==> src/rtl/k2_ctrl_pkg.sv <==
// Shared types, default parameters and helpers for the K2 run controller.
package k2_ctrl_pkg;

   typedef enum logic [1:0] {
      IDLE       = 2'd0,
      RESET_CORE = 2'd1,
      RUN        = 2'd2,
      DONE       = 2'd3
   } k2_state_e;

   localparam int unsigned K2_NUM_PROGS   = 32'd4;
   localparam int unsigned K2_ADDR_W      = 32'd4;
   localparam int unsigned K2_BITS        = 32'd8;
   localparam int unsigned K2_CYC_W       = 32'd16;
   localparam int unsigned K2_HALT_REPEAT = 32'd4;
   localparam int unsigned K2_RST_HOLD    = 32'd2;

   // Out-of-range program selects map onto the last ROM.
   function automatic int unsigned clamp_sel(input int unsigned sel, input int unsigned num_progs);
      int unsigned r;
      if (sel >= num_progs) begin
         r = num_progs - 32'd1;
      end else begin
         r = sel;
      end
      return r;
   endfunction

endpackage

==> src/rtl/k2_halt_detector.sv <==
// Flags a self-loop halt: the core's ProgramAddress held for HALT_REPEAT
// consecutive enabled cycles (one reference sample plus HALT_REPEAT-1 matches).
module k2_halt_detector
   import k2_ctrl_pkg::*;
#(
   parameter int unsigned ADDR_W      = K2_ADDR_W,
   parameter int unsigned HALT_REPEAT = K2_HALT_REPEAT
) (
   input  logic              clk,
   input  logic              rst,
   input  logic              clear,
   input  logic              enable,
   input  logic [ADDR_W-1:0] program_address,
   output logic              halted
);

   localparam int unsigned       CNT_W    = $clog2(HALT_REPEAT) + 32'd1;
   localparam logic [CNT_W-1:0]  CNT_HALT = CNT_W'(HALT_REPEAT - 32'd2);
   localparam logic [CNT_W-1:0]  CNT_MAX  = {CNT_W{1'b1}};
   localparam logic [CNT_W-1:0]  CNT_ONE  = CNT_W'(32'd1);

   logic [ADDR_W-1:0] prev_q, prev_d;
   logic [CNT_W-1:0]  cnt_q, cnt_d;
   logic              ref_q, ref_d;
   logic              match_s;

   // Match tracking; ref_q stays low until the first enabled sample so stale addresses never count.
   always_comb begin
      prev_d  = prev_q;
      cnt_d   = cnt_q;
      ref_d   = ref_q;
      match_s = ref_q && (program_address == prev_q);
      halted  = enable && match_s && (cnt_q == CNT_HALT);
      if (clear) begin
         prev_d = {ADDR_W{1'b0}};
         cnt_d  = {CNT_W{1'b0}};
         ref_d  = 1'b0;
      end else if (enable) begin
         if (match_s) begin
            cnt_d = (cnt_q == CNT_MAX) ? cnt_q : cnt_q + CNT_ONE;
         end else begin
            prev_d = program_address;
            cnt_d  = {CNT_W{1'b0}};
            ref_d  = 1'b1;
         end
      end else begin
         cnt_d = cnt_q;
      end
   end

   // Detector state registers.
   always_ff @(posedge clk or posedge rst) begin
      if (rst) begin
         prev_q <= {ADDR_W{1'b0}};
         cnt_q  <= {CNT_W{1'b0}};
         ref_q  <= 1'b0;
      end else begin
         prev_q <= prev_d;
         cnt_q  <= cnt_d;
         ref_q  <= ref_d;
      end
   end

endmodule

==> src/rtl/k2_run_controller.sv <==
// Sequences one K2 core through program runs: core reset, ROM select,
// halt/timeout/abort detection and result capture.
module k2_run_controller
   import k2_ctrl_pkg::*;
#(
   parameter int unsigned NUM_PROGS   = K2_NUM_PROGS,
   parameter int unsigned ADDR_W      = K2_ADDR_W,
   parameter int unsigned BITS        = K2_BITS,
   parameter int unsigned CYC_W       = K2_CYC_W,
   parameter int unsigned HALT_REPEAT = K2_HALT_REPEAT,
   parameter int unsigned RST_HOLD    = K2_RST_HOLD,
   localparam int unsigned SEL_W      = (NUM_PROGS > 32'd1) ? $clog2(NUM_PROGS) : 32'd1
) (
   input  logic              clk,
   input  logic              rst,
   input  logic              start,
   input  logic              abort,
   input  logic [SEL_W-1:0]  prog_sel,
   input  logic [CYC_W-1:0]  max_cycles,
   input  logic [ADDR_W-1:0] program_address,
   input  logic [BITS-1:0]   ro,
   output logic              core_rst_n,
   output logic [SEL_W-1:0]  prog_idx,
   output logic              busy,
   output logic              done,
   output logic              timed_out,
   output logic              aborted,
   output logic [BITS-1:0]   result,
   output logic [CYC_W-1:0]  cycle_count
);

   localparam int unsigned      HOLD_W    = $clog2(RST_HOLD) + 32'd1;
   localparam logic [HOLD_W-1:0] HOLD_LAST = HOLD_W'(RST_HOLD - 32'd1);
   localparam logic [HOLD_W-1:0] HOLD_ONE  = HOLD_W'(32'd1);
   localparam logic [CYC_W-1:0]  CYC_MAX   = {CYC_W{1'b1}};
   localparam logic [CYC_W-1:0]  CYC_ONE   = CYC_W'(32'd1);

   k2_state_e         state_q, state_d;
   logic [SEL_W-1:0]  prog_idx_q, prog_idx_d;
   logic [CYC_W-1:0]  budget_q, budget_d;
   logic [CYC_W-1:0]  cycle_q, cycle_d;
   logic [BITS-1:0]   result_q, result_d;
   logic [HOLD_W-1:0] hold_q, hold_d;
   logic              timed_out_q, timed_out_d;
   logic              aborted_q, aborted_d;
   logic              done_q, done_d;
   logic              busy_q, busy_d;
   logic              core_rst_n_q, core_rst_n_d;
   logic              halted_s;
   logic              timeout_s;

   k2_halt_detector #(
      .ADDR_W      (ADDR_W),
      .HALT_REPEAT (HALT_REPEAT)
   ) u_halt (
      .clk             (clk),
      .rst             (rst),
      .clear           (state_q != RUN),
      .enable          (state_q == RUN),
      .program_address (program_address),
      .halted          (halted_s)
   );

   // Widened compare so a saturated counter can never alias a budget.
   assign timeout_s = (budget_q != {CYC_W{1'b0}}) &&
                      (({1'b0, cycle_q} + {{CYC_W{1'b0}}, 1'b1}) == {1'b0, budget_q});

   // Next-state and output decode; abort outranks halt, halt outranks timeout.
   always_comb begin
      state_d     = state_q;
      prog_idx_d  = prog_idx_q;
      budget_d    = budget_q;
      cycle_d     = cycle_q;
      result_d    = result_q;
      hold_d      = hold_q;
      timed_out_d = timed_out_q;
      aborted_d   = aborted_q;
      case (state_q)
         IDLE: begin
            if (start) begin
               prog_idx_d  = SEL_W'(clamp_sel(32'(prog_sel), NUM_PROGS));
               budget_d    = max_cycles;
               cycle_d     = {CYC_W{1'b0}};
               hold_d      = {HOLD_W{1'b0}};
               timed_out_d = 1'b0;
               aborted_d   = 1'b0;
               state_d     = RESET_CORE;
            end else begin
               state_d = IDLE;
            end
         end
         RESET_CORE: begin
            if (abort) begin
               aborted_d = 1'b1;
               state_d   = DONE;
            end else if (hold_q == HOLD_LAST) begin
               state_d = RUN;
            end else begin
               hold_d = hold_q + HOLD_ONE;
            end
         end
         RUN: begin
            cycle_d = (cycle_q == CYC_MAX) ? cycle_q : cycle_q + CYC_ONE;
            if (abort) begin
               aborted_d = 1'b1;
               state_d   = DONE;
            end else if (halted_s) begin
               result_d = ro;
               state_d  = DONE;
            end else if (timeout_s) begin
               timed_out_d = 1'b1;
               state_d     = DONE;
            end else begin
               state_d = RUN;
            end
         end
         DONE: begin
            state_d = IDLE;
         end
         default: begin
            state_d = IDLE;
         end
      endcase
      busy_d       = (state_d == RESET_CORE) || (state_d == RUN);
      done_d       = (state_d == DONE);
      core_rst_n_d = (state_d == RUN);
   end

   // State and output registers.
   always_ff @(posedge clk or posedge rst) begin
      if (rst) begin
         state_q      <= IDLE;
         prog_idx_q   <= {SEL_W{1'b0}};
         budget_q     <= {CYC_W{1'b0}};
         cycle_q      <= {CYC_W{1'b0}};
         result_q     <= {BITS{1'b0}};
         hold_q       <= {HOLD_W{1'b0}};
         timed_out_q  <= 1'b0;
         aborted_q    <= 1'b0;
         done_q       <= 1'b0;
         busy_q       <= 1'b0;
         core_rst_n_q <= 1'b0;
      end else begin
         state_q      <= state_d;
         prog_idx_q   <= prog_idx_d;
         budget_q     <= budget_d;
         cycle_q      <= cycle_d;
         result_q     <= result_d;
         hold_q       <= hold_d;
         timed_out_q  <= timed_out_d;
         aborted_q    <= aborted_d;
         done_q       <= done_d;
         busy_q       <= busy_d;
         core_rst_n_q <= core_rst_n_d;
      end
   end

   assign core_rst_n  = core_rst_n_q;
   assign prog_idx    = prog_idx_q;
   assign busy        = busy_q;
   assign done        = done_q;
   assign timed_out   = timed_out_q;
   assign aborted     = aborted_q;
   assign result      = result_q;
   assign cycle_count = cycle_q;

endmodule

==> config.mk <==
export PLATFORM = ihp-sg13g2
export DESIGN_NAME = k2_run_controller
export DESIGN_NICKNAME = d
export VERILOG_FILES = /design/src/rtl/k2_ctrl_pkg.sv /design/src/rtl/k2_halt_detector.sv /design/src/rtl/k2_run_controller.sv
export SDC_FILE = /design/constraint.sdc
export NUM_CORES = 1
export LEC_CHECK = 0
export BUFFER_PORTS_ARGS = -buffer_cell sg13g2_buf_2
export CORE_AREA = 20 20 148 151
export CTS_CLUSTER_DIAMETER = 100
export DETAILED_ROUTE_END_ITERATION = 7
export DIE_AREA = 0 0 168 171
export GPL_ROUTABILITY_DRIVEN = 0
export SKIP_CTS_REPAIR_TIMING = 1
export SYNTH_ARGS = -nofsm -noshare
export SYNTH_HDL_FRONTEND = slang
export SYNTH_SLANG_ARGS = --single-unit
==> constraint.sdc <==
create_clock -name clk -period 1.7 [get_ports clk]
set_input_delay 0.34 -clock clk [delete_from_list [all_inputs] [get_ports clk]]
set_output_delay 0.34 -clock clk [all_outputs]
set_load 0.01 [all_outputs]
==> summary.md, run 1 <==
| Metric | Value |
|---|---|
| Crit path capture type | `flop` |
| Slew Limit Fails | `0` |
| Flop pwr share | `0.533` |
| Number of global-route vias before repair | `between 2,000 and 3,000` |
| GRT Util Overall | `0.0563` |
| Max-fanout violation count | `1` |
| Area growth from synthesis to layout | `19.8%` |
| Die H | `171 um` |
| Num CTS Buffers | `17` |
| Post-Synthesis Cells | `328` |
| Core footprint | `between 15,000 and 20,000 um^2` |
| PD cells | `a little under 700 nW/um^2` |
| Vias per inst | `6.11` |
| Setup ws final | `approximately 190 ps` |
| Final instance area | `around 7000 um^2` |
| Status | `complete, but fails checks` |
| DRT Wirelength | `roughly 12,000 um` |
| Distinct cell type count after synthesis | `35` |
| Clock share of power | `0.238` |
| Worst slew margin | `0.888` |
| Drt wl/cell | `~27 um` |
| Port bufs | `between 60 and 70` |
| Switching share of power | `0.242` |
| Critical path class | `reg -> reg` |
| RSZ-0062 raised after global routing | `false` |
| Largest net degree at the start of global routing | `17` |
| Clk pin slew, worst setup/hold paths | `roughly 30 ps` |
| Length of routed wiring on Metal2 | `approximately 6100 um` |
| H-tree Lvls | `4` |
| CP arrival | `1700 ps` |
| Post-Place Setup Slack | `approximately 100 ps` |
| Mapped cell area | `between 5000 and 6000 um^2` |
| Net Switching | `1150 uW` |
| Final period util | `0.886` |
| Die width | `approximately 170 um` |
| Fin. Hold Viols | `0` |
| Share of cells above drive strength 1 | `0.227` |
| Tap Count | `0` |
| DRT iter0 DRCs | `about 100` |
| Vias | `~2,700` |
| Metal3 wire length | `5390 um` |
| CP max stage delay | `about 240 ps` |
| Final min period | `roughly 1500 ps` |
| Worst-path cell chain | `nand4_1 -> nor3_2 -> nand4_1 -> a21oi_2 -> buf_4 -> o21ai_1 -> o21ai_1` |
| Post-Syn Nets | `about 360` |
| CP max-delay cell | `dfrbpq_1` |
| Hold Crit Class | `in -> reg` |
| Metal4 wire len | `roughly 170 um` |
| Logic pwr share | `0.229` |
| #FFs+latches synth | `between 50 and 60` |
| Final Skew | `4.95 ps` |
| Initial core utilization | `0.361` |
| Residual DRC count | `0` |
| Total chip power | `around 4800 uW` |
| Clock Tree Root | `buf_4` |
| Fmax | `around 0.66 GHz` |
| Fin nets | `472` |
| Crit Path Max Fanout | `8` |
| # rows | `33` |
| Global-route wire length before repair | `18,000 um` |
| Int Power | `between 3000 and 4000 uW` |
| Worst Tran Pin Value | `roughly 280 ps` |
| # setup viols final | `0` |
| Final ANT Viol Nets | `0` |
| Hpwl dp | `9160 um` |
| Die area | `28,700 um^2` |
| Antenna diodes | `0` |
| Most frequent cells in the layout | `buf_2, dfrbpq_1, o21ai_1, buf_1, mux2_1` |
| Fillers | `around 980` |
| Boundary Pins | `between 60 and 70` |
| Commonest non-fill, non-tap cell in the layout | `buf_2` |
| Drt pass-1 iters | `4` |
| Synth Flop Type | `dfrbpq_1` |
| Number of synthesis warnings | `1` |
| Avg Cell Area, Syn | `17.5 um^2` |
| CP Launch Type | `flop` |
| Failing checks | `fanout limit` |
| Clock sink count | `59` |
| GR Overflow Total | `0` |
| Sequential area share after synthesis | `0.503` |
| Initial antenna violation count | `0` |
| Clk Latency, worst-skew pair | `~330 ps` |
| Clk buf depth | `2` |
| Dpl cell area | `roughly 6400 um^2` |
| Max-Cap Viols | `0` |
| Worst EP required | `between 1500 and 2000 ps` |
| Final setup TNS | `0 ps` |
| CTS tree | `built` |
| Peak supply drop | `between 8000 and 9000 uV` |
| Leak | `~0.6 uW` |
## final timing paths
check / from / endpoint / slack (ps) / cells after the start
worst max-delay path: cycle_count[9] / cycle_count[8] / 190 / 7
worst min-delay path: program_address[3] / u_halt.prev_q[3] / 170 / 2
worst max register to register: cycle_count[9] / cycle_count[8] / 190 / 7
worst min register to register: hold_q[0] / hold_q[0] / 300 / 2
max in group asynchronous: rst / result[3] / 910 / 4
min in group asynchronous: rst / u_halt.prev_q[2] / 320 / 2
## routing by layer
metal   global-route usage  share of wire
Metal5                   0              0
Metal4                   0          0.014
Metal3              0.0904           0.46
Metal2               0.141           0.52
## synthesized netlist by cell type (2+ instances only)
cell type | number | area share
and4_1 | 3 | 0.0076
nand2b_1 | 5 | 0.0079
or4_2 | 3 | 0.0085
or2_1 | 3 | 0.0047
nand3_1 | 12 | 0.019
a221oi_1 | 3 | 0.0076
nor4_1 | 7 | 0.013
buf_1 | 11 | 0.014
xnor2_1 | 8 | 0.020
nand2_1 | 24 | 0.030
or3_1 | 4 | 0.0088
nor3_1 | 10 | 0.016
dfrbpq_1 | 59 | 0.50
o21ai_1 | 42 | 0.066
nand3b_1 | 2 | 0.0044
a22oi_1 | 2 | 0.0038
nor2_1 | 19 | 0.024
xor2_1 | 5 | 0.013
mux2_1 | 26 | 0.082
and2_1 | 9 | 0.014
nand4_1 | 12 | 0.023
buf_8 | 5 | 0.021
nor2b_1 | 11 | 0.017
inv_1 | 9 | 0.0085
a21oi_1 | 23 | 0.036
and3_1 | 2 | 0.0044
## critical path, delay by kind of cell (launching register included)
kind | cells | cell delay [ps]
compound gates | 3 | 340
buf+inv | 1 | 190
flops | 1 | 240
simple gates | 3 | 600
## registers in the layout, indices dropped and copies added, names as in the netlist, 2 cells and up
| signal | flops |
|---|---|
| budget_q | 16 |
| cycle_count | 16 |
| hold_q | 2 |
| prog_idx | 2 |
| result | 8 |
| state_q | 2 |
| u_halt.cnt_q | 3 |
| u_halt.prev_q | 4 |
## through the flow
| step | instances | hold slack, ps | util |
|---|---|---|---|
| after global routing | 441 | 150 | 0.432 |
| after CTS | 438 | 158 | 0.430 |
| after global placement | 416 | 285 | 0.404 |
| final | 441 | 170 | 0.432 |
| after detailed placement | 416 | 291 | 0.404 |
| after floorplan | 328 | 269 | - |
## layout make-up
class | instances | area, um^2 | share of cell area
clock buffers | 17 | 392 | 0.0569
clock inverters | 5 | 27.2 | 0.00395
inverters | 10 | 56.2 | 0.00817
multi-input cells | 242 | 2590 | 0.376
flip-flops and latches | 59 | 2890 | 0.420
repair buffers | 108 | 933 | 0.135
## cells by family after synthesis
| kind of cell | Yosys count | share of synthesized area |
|---|---|---|
| flip-flops | 59 | 0.503 |
| AO/OA/AOI/OAI | 72 | 0.119 |
| AND/OR/NAND/NOR | 131 | 0.217 |
| buffers and inverters | 27 | 0.0467 |
| multiplexers | 26 | 0.0821 |
| XOR/XNOR | 13 | 0.0328 |
## power groups by stage
stage          clock network [uW]  logic (uW)  registers, uW
6_report                     1130        1090           2540
5_1_grt                      1200        1200           2570
4_1_cts                      1150        1090           2540
3_5_place_dp                    0        1090           2560
3_3_place_gp                    0        1060           2550
2_1_floorplan                   0         825           2510
Note: power is estimated with default switching activity, not from simulation.
==> run 2: changes to the inputs <==
- BUFFER_PORTS_ARGS: -buffer_cell sg13g2_buf_2 -> -buffer_cell sg13g2_buf_1
- RECOVER_POWER: not set -> 100
==> run 2 against run 1 <==
The flow still finishes with violations (fanout limit). First-iteration DRC count up 52%. Count of clock-buffer cells in the layout unchanged. Clock power about the same. Via count up 2.0%. Combinational power about the same. Cell area down 1.7%. Die area unchanged. Register-to-register slack worse by 30 ps. Worst hold slack about the same. Sequential share of layout area up 0.74 points. Sequential power about the same. Critical endpoint is now busy.
==> summary.md, run 2 (synthesis results as in run 1) <==
| Metric | Value |
|---|---|
| Status | `complete, but fails checks` |
| Failing checks | `fanout limit` |
| Worst slew margin | `0.888 (about the same)` |
| Commonest non-fill, non-tap cell in the layout | `buf_1` |
| Final period util | `0.902 (+0.0163)` |
| Leak | `0.601 uW (about the same)` |
| Fin. Hold Viols | `0 (unchanged)` |
| Worst Tran Pin Value | `280 ps (+0.00286 ps)` |
| # rows | `33 (unchanged)` |
| RSZ-0062 raised after global routing | `false` |
| Port bufs | `64 (unchanged)` |
| Initial antenna violation count | `0 (unchanged)` |
| Core footprint | `15,900 um^2 (unchanged)` |
| Die H | `171 um (unchanged)` |
| FF-to-FF path depth | `8 (+1)` |
| Hold Crit Class | `in -> reg` |
| Fin nets | `478 (+1.3%)` |
| Total chip power | `4740 uW (-0.41%)` |
| Area growth from synthesis to layout | `17.7%` |
| GR Overflow Total | `0 (unchanged)` |
| Residual DRC count | `0 (unchanged)` |
| Boundary Pins | `65 (unchanged)` |
| Post-Place Setup Slack | `103 ps (-0.873 ps)` |
| Hpwl dp | `9200 um (+0.45%)` |
| Clock Tree Root | `buf_4` |
| Max-fanout violation count | `1 (unchanged)` |
| Die area | `28,700 um^2 (unchanged)` |
| PD cells | `700 nW/um^2 (+1.3%)` |
| Slew Limit Fails | `0 (unchanged)` |
| Max-Cap Viols | `0 (unchanged)` |
| Final setup TNS | `0 ps (unchanged)` |
| Peak supply drop | `11,500 uV (+36%)` |
| Most frequent cells in the layout | `buf_1, dfrbpq_1, o21ai_1, mux2_1, nand2_1` |
| Tap Count | `0 (unchanged)` |
| # setup viols final | `0 (unchanged)` |
| Critical path class | `reg -> reg` |
| Clk Latency, worst-skew pair | `330 ps (about the same)` |
| Cell depth of the worst hold path | `3 (+1)` |
| Clk pin slew, worst setup/hold paths | `30 ps (about the same)` |
| Drt wl/cell | `26.3 um (-0.60%)` |
| Setup ws final | `166 ps (-27.8 ps)` |
| CP arrival | `1730 ps (+30 ps)` |
| Antenna diodes | `0 (unchanged)` |
| Initial core utilization | `0.361 (unchanged)` |
| Drt pass-1 iters | `4 (unchanged)` |
| Final ANT Viol Nets | `0 (unchanged)` |
| Worst EP required | `1900 ps (about the same)` |
| GRT Util Overall | `0.0586 (+0.00226)` |
| Number of global-route vias before repair | `2,831 (+2.0%)` |
| DRT iter0 DRCs | `155 (+52%)` |
| Global-route wire length before repair | `18,600 um (+3.4%)` |
| Fillers | `993 (+1.2%)` |
| Largest net degree at the start of global routing | `17 (unchanged)` |
| Vias | `2,749 (+2.0%)` |
| DRT Wirelength | `11,800 um (+0.75%)` |
| Clk buf depth | `2 (unchanged)` |
| Fmax | `0.652 GHz (-1.8%)` |
| Clock sink count | `59 (unchanged)` |
| CP Launch Type | `flop` |
| CTS tree | `built` |
| Crit path capture type | `flop` |
| Vias per inst | `6.15 (+0.67%)` |
| Final min period | `1530 ps (+27.8 ps)` |
| Crit Path Max Fanout | `7 (-1)` |
| Die width | `168 um (unchanged)` |
| H-tree Lvls | `4 (unchanged)` |
| Num CTS Buffers | `17 (unchanged)` |
| Share of cells above drive strength 1 | `0.0582 (-0.169)` |
| Final Skew | `5.37 ps (+0.417 ps)` |
==> run 2: changes by cell type in the layout (fill, tap and decap cells not counted), sizes merged <==
cell,before,now
buf,125,131
==> run 2: stage by stage <==
| step | area [um^2] | hold WS (ps) | instances | utilization |
|---|---|---|---|---|
| after floorplan | 5750 | 269 | 328 | - |
| after global placement | 6350 | 284 | 422 | 0.398 |
| after detailed placement | 6350 | 290 | 422 | 0.398 |
| after CTS | 6770 | 158 | 444 | 0.425 |
| after global routing | 6770 | 149 | 447 | 0.425 |
| final | 6770 | 170 | 447 | 0.425 |
==> run 2: layer usage <==
metal	vias up	routed length, um	GRT usage
Metal5	-	0	0
Metal4	0	375	0
Metal3	56	5450	0.0955
Metal2	1237	5950	0.145
Metal1	1456	-	-
==> run 2: worst paths after layout <==
| check | start | end | slack (ps) |
|---|---|---|---|
| worst max-delay path | cycle_count[1] | busy | 170 |
| worst max register to register | cycle_count[1] | busy | 170 |
| max in group asynchronous | rst | budget_q[14] | 840 |
| worst min register to register | u_halt.cnt_q[2] | u_halt.cnt_q[2] | 300 |
| worst min-delay path | max_cycles[12] | budget_q[12] | 170 |
| min in group asynchronous | rst | u_halt.prev_q[2] | 300 |
==> run 2: area by class of cell <==
type                       count  area, um^2  share of cell area
clock buffer                  17         392              0.0579
clock inverter                 5        27.2             0.00402
inverter                      10        54.4             0.00805
multi-input combinational    242        2570               0.380
sequential                    59        2890               0.427
timing repair buffer         114         831               0.123
==> run 2: worst max-delay path, cell delays in order (launching register included) <==
cell	delay, ps
dfrbpq_1	240
nand4_1	260
nor3_2	140
buf_1	170
buf_1	130
or4_2	110
nand4_1	140
and4_1	130
a21oi_1	90
==> run 2: power by group <==
group	total, uW	internal (uW)	switching (uW)
registers	2530	2360	168
logic	1080	500	578
clock network	1130	717	413
